$ cat src/rtl/core_frontend.sv
// core_frontend: instruction-fetch front end with a valid/ready request/response
// port to instruction memory and a DEPTH-entry prefetch queue feeding the IDU.
//
// At most one fetch request is in flight. Redirects flush the queue and restart
// fetch at a new PC. A response that belongs to a superseded request is dropped
// through the discard flag. A fault response, or a misaligned redirect target,
// enqueues a single fault entry and stops fetching until the next redirect.
// halt (ebreak) stops fetching. It waits for any in-flight response and then
// parks in HALTED until rst.
//
// Ports:
//   clk, rst         core clock, synchronous active-high reset
//   imem_req_*       fetch request (valid/ready/addr)
//   imem_rsp_*       fetch response (valid/data/err), always accepted
//   dec_*            queue head to the IDU (valid/ready/inst/pc/fault)
//   redirect_*       flush and refetch from redirect_pc
//   halt / halted    level halt request / frontend parked
//   occupancy        number of valid queue entries

module core_frontend #(
  parameter int              XLEN     = 32,
  parameter logic [XLEN-1:0] RESET_PC = 32'h8000_0000,
  parameter int              DEPTH    = 4
) (
  input  logic                       clk,
  input  logic                       rst,
  output logic                       imem_req_valid,
  input  logic                       imem_req_ready,
  output logic [XLEN-1:0]            imem_req_addr,
  input  logic                       imem_rsp_valid,
  input  logic [31:0]                imem_rsp_data,
  input  logic                       imem_rsp_err,
  output logic                       dec_valid,
  input  logic                       dec_ready,
  output logic [31:0]                dec_inst,
  output logic [XLEN-1:0]            dec_pc,
  output logic                       dec_fault,
  input  logic                       redirect_valid,
  input  logic [XLEN-1:0]            redirect_pc,
  input  logic                       halt,
  output logic                       halted,
  output logic [$clog2(DEPTH+1)-1:0] occupancy
);

  localparam int AW = $clog2(DEPTH);
  localparam int CW = $clog2(DEPTH + 1);

  localparam logic [1:0] ST_RUN    = 2'd0;
  localparam logic [1:0] ST_STALL  = 2'd1;
  localparam logic [1:0] ST_DRAIN  = 2'd2;
  localparam logic [1:0] ST_HALTED = 2'd3;

  localparam logic [CW-1:0]   DEPTH_C = CW'(DEPTH);
  localparam logic [CW-1:0]   CNT_ONE = CW'(1);
  localparam logic [AW-1:0]   PTR_ONE = AW'(1);
  localparam logic [AW-1:0]   PTR_ZERO = AW'(0);
  localparam logic [XLEN-1:0] PC_STEP = XLEN'(32'd4);

  logic [1:0]      state_r;
  logic [1:0]      state_n_s;
  logic [XLEN-1:0] fetch_pc_r;
  logic [XLEN-1:0] req_pc_r;       // address of the in-flight request
  logic            outstanding_r;
  logic            discard_r;      // in-flight response belongs to a flushed stream

  logic [31:0]     inst_mem_r  [DEPTH];
  logic [XLEN-1:0] pc_mem_r    [DEPTH];
  logic            fault_mem_r [DEPTH];
  logic [AW-1:0]   rd_ptr_r;
  logic [AW-1:0]   wr_ptr_r;
  logic [CW-1:0]   count_r;

  logic [CW-1:0]   inflight_s;
  logic            req_fire_s;
  logic            rsp_fire_s;
  logic            redir_s;
  logic            misalign_s;
  logic            push_s;
  logic            push_fault_s;
  logic            pop_s;

  // Queued entries plus the in-flight one must fit, so a response can never overflow.
  assign inflight_s = count_r + {{(CW-1){1'b0}}, outstanding_r};

  assign imem_req_valid = !rst && (state_r == ST_RUN) && !outstanding_r &&
                          (inflight_s < DEPTH_C) && !halt && !redirect_valid;
  assign imem_req_addr  = fetch_pc_r;

  assign req_fire_s   = imem_req_valid && imem_req_ready;
  assign rsp_fire_s   = imem_rsp_valid && outstanding_r;
  assign redir_s      = redirect_valid && (state_r != ST_HALTED);
  assign misalign_s   = (redirect_pc[1:0] != 2'b00);
  // A redirect wins over any push or pop in the same cycle.
  assign push_s       = rsp_fire_s && !discard_r && !redir_s;
  assign push_fault_s = push_s && imem_rsp_err;
  assign pop_s        = dec_valid && dec_ready && !redir_s;

  assign dec_valid = (count_r != {CW{1'b0}});
  assign dec_inst  = inst_mem_r[rd_ptr_r];
  assign dec_pc    = pc_mem_r[rd_ptr_r];
  assign dec_fault = fault_mem_r[rd_ptr_r];
  assign halted    = (state_r == ST_HALTED);
  assign occupancy = count_r;

  // Next-state selection for the fetch control FSM.
  always_comb begin
    state_n_s = state_r;
    case (state_r)
      ST_RUN, ST_STALL: begin
        if (halt) begin
          // A response landing this very cycle means nothing is left to wait for.
          if (outstanding_r && !rsp_fire_s) begin
            state_n_s = ST_DRAIN;
          end else begin
            state_n_s = ST_HALTED;
          end
        end else if (redir_s) begin
          state_n_s = misalign_s ? ST_STALL : ST_RUN;
        end else if (push_fault_s) begin
          state_n_s = ST_STALL;
        end else begin
          state_n_s = state_r;
        end
      end
      ST_DRAIN: begin
        if (rsp_fire_s) begin
          state_n_s = ST_HALTED;
        end else begin
          state_n_s = ST_DRAIN;
        end
      end
      ST_HALTED: begin
        state_n_s = ST_HALTED;
      end
      default: begin
        state_n_s = ST_RUN;
      end
    endcase
  end

  // Fetch control state: FSM, fetch PC, in-flight tracking and discard flag.
  always_ff @(posedge clk) begin
    if (rst) begin
      state_r       <= ST_RUN;
      fetch_pc_r    <= RESET_PC;
      req_pc_r      <= {XLEN{1'b0}};
      outstanding_r <= 1'b0;
      discard_r     <= 1'b0;
    end else begin
      state_r <= state_n_s;

      if (redir_s) begin
        fetch_pc_r <= redirect_pc;
      end else if (req_fire_s) begin
        fetch_pc_r <= fetch_pc_r + PC_STEP;
      end else begin
        fetch_pc_r <= fetch_pc_r;
      end

      if (req_fire_s) begin
        outstanding_r <= 1'b1;
        req_pc_r      <= fetch_pc_r;
      end else if (rsp_fire_s) begin
        outstanding_r <= 1'b0;
      end else begin
        outstanding_r <= outstanding_r;
      end

      // A response arriving with the redirect is dropped by push_s directly,
      // so only a still-pending request needs the flag.
      if (redir_s) begin
        discard_r <= (outstanding_r && !rsp_fire_s) || req_fire_s;
      end else if (rsp_fire_s && discard_r) begin
        discard_r <= 1'b0;
      end else begin
        discard_r <= discard_r;
      end
    end
  end

  // Prefetch queue storage, pointers and entry count.
  always_ff @(posedge clk) begin
    if (rst) begin
      rd_ptr_r <= PTR_ZERO;
      wr_ptr_r <= PTR_ZERO;
      count_r  <= {CW{1'b0}};
      for (int i = 0; i < DEPTH; i++) begin
        inst_mem_r[i]  <= 32'h0;
        pc_mem_r[i]    <= {XLEN{1'b0}};
        fault_mem_r[i] <= 1'b0;
      end
    end else if (redir_s) begin
      rd_ptr_r <= PTR_ZERO;
      if (misalign_s) begin
        // A misaligned target becomes a single fault entry instead of a fetch.
        inst_mem_r[0]  <= 32'h0;
        pc_mem_r[0]    <= redirect_pc;
        fault_mem_r[0] <= 1'b1;
        wr_ptr_r       <= PTR_ONE;
        count_r        <= CNT_ONE;
      end else begin
        wr_ptr_r <= PTR_ZERO;
        count_r  <= {CW{1'b0}};
      end
    end else begin
      if (push_s) begin
        inst_mem_r[wr_ptr_r]  <= imem_rsp_err ? 32'h0 : imem_rsp_data;
        pc_mem_r[wr_ptr_r]    <= req_pc_r;
        fault_mem_r[wr_ptr_r] <= imem_rsp_err;
        wr_ptr_r              <= wr_ptr_r + PTR_ONE;
      end else begin
        wr_ptr_r <= wr_ptr_r;
      end

      if (pop_s) begin
        rd_ptr_r <= rd_ptr_r + PTR_ONE;
      end else begin
        rd_ptr_r <= rd_ptr_r;
      end

      case ({push_s, pop_s})
        2'b10:   count_r <= count_r + CNT_ONE;
        2'b01:   count_r <= count_r - CNT_ONE;
        default: count_r <= count_r;
      endcase
    end
  end

  core_frontend_chk #(
    .DEPTH (DEPTH),
    .CW    (CW)
  ) u_chk (
    .clk            (clk),
    .rst            (rst),
    .imem_rsp_valid (imem_rsp_valid),
    .outstanding    (outstanding_r),
    .occupancy      (count_r)
  );

endmodule

// core_frontend_chk: protocol and invariant properties for core_frontend.
// Ports: clk, rst, imem_rsp_valid, outstanding (request in flight), occupancy.
module core_frontend_chk #(
  parameter int DEPTH = 4,
  parameter int CW    = 3
) (
  input logic          clk,
  input logic          rst,
  input logic          imem_rsp_valid,
  input logic          outstanding,
  input logic [CW-1:0] occupancy
);

  // Memory must never answer when no request is in flight.
  rsp_has_req: assert property (@(posedge clk) disable iff (rst)
    imem_rsp_valid |-> outstanding);

  // The issue rule keeps the queue from overflowing.
  occ_bounded: assert property (@(posedge clk) disable iff (rst)
    occupancy <= CW'(DEPTH));

endmodule

$ cat config.mk
export PLATFORM = ihp-sg13g2
export DESIGN_NAME = core_frontend
export DESIGN_NICKNAME = d
export VERILOG_FILES = /design/src/rtl/core_frontend.sv
export SDC_FILE = /design/constraint.sdc
export NUM_CORES = 1
export LEC_CHECK = 0
export ABC_AREA = 1
export BUFFER_PORTS_ARGS = -buffer_cell sg13g2_buf_2
export CAP_MARGIN = 10
export CORE_MARGIN = 20
export CORE_UTILIZATION = 63
export DETAILED_ROUTE_END_ITERATION = 8
export PLACE_DENSITY_LB_ADDON = 0.15
export SYNTH_ARGS = -nofsm -noshare
export SYNTH_HDL_FRONTEND = slang
export SYNTH_SLANG_ARGS = --single-unit
$ cat constraint.sdc
create_clock -name clk -period 7.1 [get_ports clk]
set_clock_uncertainty 0.15 [all_clocks]
set_input_delay 1.42 -clock clk [delete_from_list [all_inputs] [get_ports clk]]
set_output_delay 1.42 -clock clk [all_outputs]
set_load 0.05 [all_outputs]
==> flow_summary_export.csv, run 1 <==
group,metric,value,unit
place,place_area,32900,sq um
drt,first_pass_iters,6,
global_routing,grt_max_degree,9,
floorplanning,taps,0,
synth,yosysWarnings,1,
sta,fmax,258,MHz
sta,tns,0,ns
cts,cts_buffer_depth,3,
critical_path,reg2reg_slack,4.19,ns
drt,post_drt_wl_per_cell,26.1,um
critical_path,crit_type,"input port to primary output",
sta,worst_pin_slew,0.506,ns
global_routing,grt_overflow,0,
sta,min_period,3.87,ns
cts,clock_sinks,337,
cts,postCtsSetupBuffers,0,
cts,cts_tree,"built",
finish,n_antenna_cell,0,
synth,synth_top_flop_cell,"dfrbpq_1",
synth,ys_seq_area_share,57.9,%
drt,drc,0,
drt,route.vias.total,14300,
sta,timing.final.ws_setup,3.23,ns
synth,syn_area,28500,sq um
finish,final_nets,2454,
sta,min_period_over_period,54.5,%
place,dp_hpwl,48.4,mm
floorplanning,pin_count,175,
cts,cts_hold_buf,0,
cts,ctsHtreeMaxLevel,3,
hold_path,min_path_type,"flop to flop",
pwr,irDropWorstVdd,2.14,mV
pwr,p_per_area,128,nW/um^2
run,drv_cap,0,
drt,metal4WireLength,3.41,mm
drt,wirelength,62.4,mm
cts,cts-root-buf,"buf_8",
cts,clk_latency,0.32,ns
drt,ant_nets,0,
place,place_ws,3.21,ns
finish,utilization,79.9,%
floorplanning,die_area,63900,sq um
floorplanning,initial_core_util,64.6,%
synth,synth.distinct_cells,25,
drt,drt_iter0_drc,968,
critical_path,crit_required,5.53,ns
sta,slew-limit-headroom,79.8,%
synth,synth_largest_area_cell,"dfrbpq_1",
cts,path_clk_slew,0.03,ns
global_routing,antenna_found_initial,0,
critical_path,cp.arrival,2.30,ns
run_status,outcome,"finished, final reports clean",
sta,final-hold-violation-count,0,
finish,area_growth,23.7,%
pwr,power.leakage,0.779,uW
synth,yosys_register_bits,337,
floorplanning,die_w,253,um
sta,drv_fanout,0,
drt,wl_metal2,32.1,mm
floorplanning,die_h,253,um
global_routing,first_global_vias,14100,
place,io_buffers,174,
cts,ctsResizeCount,0,
cts,cts_buffers,52,
synth,synthCells,1775,
drt,post_drt_via_cell_ratio,5.99,
sta,drv_slew,0,
synth,avgSynthCellArea,16.1,sq um
sta,finalSetupViolations,0,
critical_path,cp-end-kind,"primary output",
synth,netlist.area_leader.share,57.9,%
global_routing,grtUsageTotal,12.6,%
floorplanning,row_count,55,
finish,final_area,35300,sq um
finish,drive_gt1_share,10.1,%
sta,rsz0062_at_grt,"false",
floorplanning,core,44200,sq um
critical_path,worstPathMaxFanout,8,
pwr,total_power,4500,uW
global_routing,grt_pass1_wl,97.3,mm
critical_path,startpoint_type,"input port",
drt,wl_metal3,26.9,mm
synth,synthTopCellsByArea,"dfrbpq_1, nand2_1, a21oi_1",
place,routabilityCongestion,0.554,
[metal layers]
layer / share of wire (%) / GRT usage [%] / up-vias
Metal4: 5.5 / 0.379 / 8
Metal5: 0.058 / 0 / -
Metal2: 51 / 32.2 / 6498
Metal1: - / - / 7198
Metal3: 43 / 19.1 / 592
[through the flow]
stage	hold WS [ns]	std cells
after global placement	0.127	2328
final	0.138	2387
after CTS	0.140	2387
after global routing	0.148	2387
after detailed placement	0.131	2328
after floorplan	0.117	2111
[worst max-delay path, cell delays in order]
cell	delay, ns
buf_2	0.11
buf_1	0.16
inv_1	0.14
nand4_1	0.16
nor2_1	0.13
buf_2	0.18
[layout by cell type, fill, tap and decap left out]
| cell | instances |
|---|---|
| buf_1 | 176 |
| nor3_2 | 6 |
| nor2b_1 | 14 |
| buf_2 | 174 |
| buf_8 | 9 |
| inv_2 | 1 |
| nand3_1 | 25 |
| nor2_1 | 84 |
| nand2_1 | 390 |
| nor3_1 | 11 |
| xor2_1 | 1 |
| a21o_1 | 3 |
| nand3b_1 | 2 |
| nand2_2 | 1 |
| inv_1 | 114 |
| xnor2_1 | 7 |
| nand2b_1 | 2 |
| dfrbpq_1 | 337 |
| a21oi_1 | 248 |
| and2_1 | 1 |
| buf_16 | 49 |
| nand4_1 | 11 |
| a22oi_1 | 117 |
| a221oi_1 | 6 |
| o21ai_1 | 247 |
| mux2_1 | 14 |
| tiehi | 337 |
[flip-flops by register name (all words and copies together) (netlist names), named ones only]
register and flops:
wr_ptr_r 2, req_pc_r 32, inst_mem_r 128, imem_req_addr 32, rd_ptr_r 2, occupancy 3, pc_mem_r 128, fault_mem_r 4
outstanding_r 1, discard_r 1, state_r 2
[where the power goes]
part | switching [uW] | internal [uW] | total (uW)
combinational | 156 | 56.3 | 212
clock | 557 | 1090 | 1650
sequential | 21.9 | 2620 | 2640
total | 735 | 3770 | 4500
[cell usage after synthesis, drive strengths merged, types with 3 or more instances]
master	number
a21oi	248
nand3	25
a21o	3
a22oi	117
o21ai	247
inv	114
mux2	14
dfrbpq	337
nand4	11
xnor2	7
nor2	84
nor3	17
nor2b	14
nand2	391
buf	133
a221oi	6
[cell families (layout without fill, tap and decap cells)]
family	after synthesis	after routing	share of synthesized area, %
multiplexers	14	14	0.890
buffers and inverters	247	523	5.57
flip-flops	337	337	57.9
AND/OR/NAND/NOR	547	547	14.6
AO/OA/AOI/OAI	621	621	20.6
other	1	337	0.0254
XOR/XNOR	8	8	0.407
[cell type report]
type	count	area (sq um)
flip-flops and latches	337	16500
multi-input cells	1190	10400
fillers	1783	8900
repair buffers	350	2860
tie cells	337	2450
clock buffers	58	2430
inverters	114	622
clock inverters	1	5.44
[worst paths after layout]
path                                                startpoint                        endpoint  depth (start not counted)
worst max-delay path                                       rst                  imem_req_valid                          6
worst min-delay path            inst_mem_r[0][6]$_SDFFCE_PN0P_  inst_mem_r[0][6]$_SDFFCE_PN0P_                          2
worst max register to register   imem_req_addr[3]$_SDFFE_PP0P_  imem_req_addr[31]$_SDFFE_PP1P_                         13
worst min register to register  inst_mem_r[0][6]$_SDFFCE_PN0P_  inst_mem_r[0][6]$_SDFFCE_PN0P_                          2
(Power assumes the default switching activity.)
==> run 2: changes to the inputs <==
- ABC_AREA: 1 -> 0
- CORE_UTILIZATION: 63 -> 60
- clock period: 7.1 -> 4 ns (I/O delays scaled with it)
==> flow_summary_export.csv, run 2 <==
group,metric,value,unit
run_status,outcome,"finished, final reports clean",
synth,synthCells,1543,
place,io_buffers,174,
sta,min_period,2.85,ns
place,place_area,34600,sq um
synth,synth.distinct_cells,40,
global_routing,grt_overflow,0,
pwr,switching_power,1290,uW
floorplanning,die_area,73700,sq um
place,dp_cells,2011,
sta,drv_fanout,0,
synth,yosys_register_bits,337,
pwr,seq_power_share,58.1,%
drt,wl_metal2,33.7,mm
sta,final-hold-violation-count,0,
sta,hold_ws,0.144,ns
sta,tns,0,ns
pwr,switching_share,16.1,%
pwr,intPower,6730,uW
cts,path_clk_slew,0.03,ns
floorplanning,core,52400,sq um
finish,final_area,37000,sq um
finish,multi_input_area,12500,sq um
floorplanning,die_w,271,um
drt,drt_iter0_drc,574,
synth,synth_largest_area_cell,"dfrbpq_1",
sta,slew-limit-headroom,76.0,%
pwr,power.leakage,1.19,uW
finish,n_fill_cell,2331,
run,drv_cap,0,
critical_path,crit_chain,"buf_2 > buf_1 > mux4_1 > buf_2",
critical_path,crit_type,"flop to primary output",
global_routing,first_global_vias,13100,
critical_path,crit_required,3.05,ns
pwr,p_per_area,217,nW/um^2
finish,final_cell_mix,"dfrbpq_1, tiehi, mux2_1",
finish,reg_top3,"inst_mem_r (128), pc_mem_r (128)",
global_routing,grtUsageTotal,10.9,%
drt,post_drt_wl_per_cell,29.7,um
synth,yosysWarnings,1,
drt,first_pass_iters,5,
floorplanning,pin_count,175,
critical_path,critical_path.max_stage_delay,0.39,ns
finish,seq_area,16500,sq um
pwr,irDropWorstVdd,5.47,mV
synth,avgSynthCellArea,20.8,sq um
finish,n_antenna_cell,0,
finish,drive_gt1_share,13.6,%
critical_path,worstPathMaxFanout,8,
drt,wl_metal3,26.4,mm
finish,area_growth,15.2,%
critical_path,cp_common_cell,"buf_2",
global_routing,grt_pass1_wl,94.1,mm
drt,drc,0,
cts,cts_tree,"built",
synth,synth.most_common_cell,"dfrbpq_1",
synth,netlist.area_leader.share,51.4,%
cts,clk_latency,0.32,ns
synth,synthTopCellsByArea,"dfrbpq_1, mux2_1, mux4_1",
synth,ys_seq_area_share,51.4,%
synth,synthTopCellsByCount,"dfrbpq_1, mux2_1, nor2b_1, nand2_1, and2_1",
cts,ctsHtreeMaxLevel,3,
cts,cts_buffer_depth,3,
critical_path,startpoint_type,"flop",
drt,route.vias.total,12200,
synth,synth_top_flop_cell,"dfrbpq_1",
drt,wirelength,61.6,mm
floorplanning,initial_core_util,61.4,%
drt,metal4WireLength,1.37,mm
critical_path,cp-end-kind,"primary output",
floorplanning,row_count,60,
finish,stdcell_count,2070,
pwr,p_comb_share,5.2,%
critical_path,slowest_stage,"buf_1",
global_routing,grt_max_degree,9,
place,dp_hpwl,47.6,mm
hold_path,min_path_type,"flop to flop",
sta,drv_slew,0,
floorplanning,taps,0,
floorplanning,die_h,271,um
cts,postCtsSetupBuffers,0,
sta,fmax,351,MHz
drt,ant_nets,0,
cts,cts-root-buf,"buf_8",
sta,rsz0062_at_grt,"false",
cts,cts_buffers,52,
place,routabilityCongestion,0.533,
drt,post_drt_via_cell_ratio,5.89,
sta,finalSetupViolations,0,
cts,ctsResizeCount,0,
synth,syn_area,32100,sq um
critical_path,cp.arrival,1.90,ns
cts,clock_sinks,337,
sta,worst_pin_slew,0.601,ns
sta,min_period_over_period,71.3,%
cts,cts_hold_buf,0,
global_routing,antenna_found_initial,0,
pwr,p_clk_share,36.7,%
finish,final_nets,2137,
[run 2: metrics by stage]
step           total power [uW]  worst slack [ns]  util [%]
2_1_floorplan              5030              1.80         -
3_3_place_gp               5110              1.15      66.0
3_5_place_dp               5110              1.03      66.0
4_1_cts                    8030              1.13      70.7
5_1_grt                    8190              1.04      70.7
6_report                   8030              1.15      70.7
[run 2: metal layers]
metal   GRT usage, %  share of wire [%]  up-vias
Metal5             0                  0        -
Metal4        0.0588                2.2        0
Metal1             -                  -     6302
Metal2          27.9                 55     5670
Metal3          16.8                 43      216
[run 2: critical path: cells and delay by family (launching register included)]
family                 cells  cell delay [ns]
flip-flops                 1             0.37
multiplexers               1             0.37
buffers and inverters      3             0.82
[run 2: worst paths after layout]
| path | from | endpoint | slack, ns | cells after the start |
|---|---|---|---|---|
| worst max-delay path | flop | dec_inst[30] | 1.15 | 4 |
| worst min-delay path | req_pc_r[17]$_SDFFE_PP0P_ | req_pc_r[17]$_SDFFE_PP0P_ | 0.14 | 2 |
| worst max register to register | state_r[1]$_SDFFE_PP0P_ | inst_mem_r[0][17]$_SDFFCE_PN0P_ | 1.65 | 9 |
| worst min register to register | req_pc_r[17]$_SDFFE_PP0P_ | req_pc_r[17]$_SDFFE_PP0P_ | 0.14 | 2 |
[run 2: area by class of cell]
type	instances	share of cell area, %
sequential	337	44.6
inverter	75	1.12
clock inverter	1	0.0147
clock buffer	58	6.58
multi-input combinational	942	33.9
timing repair buffer	320	7.15
tie	337	6.61
[run 2: cell families after synthesis]
| family | Yosys count | synth area share [%] |
|---|---|---|
| compound gates | 203 | 6.60 |
| xor+xnor | 22 | 0.994 |
| buf+inv | 263 | 9.54 |
| flops | 337 | 51.4 |
| mux | 263 | 18.9 |
| other cells | 1 | 0.0226 |
| simple gates | 454 | 12.6 |
[run 2: power groups by stage]
stage	clock, uW	combinational (uW)	sequential [uW]
floorplan	0	314	4720
global placement	0	407	4700
detailed placement	0	410	4700
CTS	2960	412	4660
global route	3070	450	4670
finish	2940	417	4660
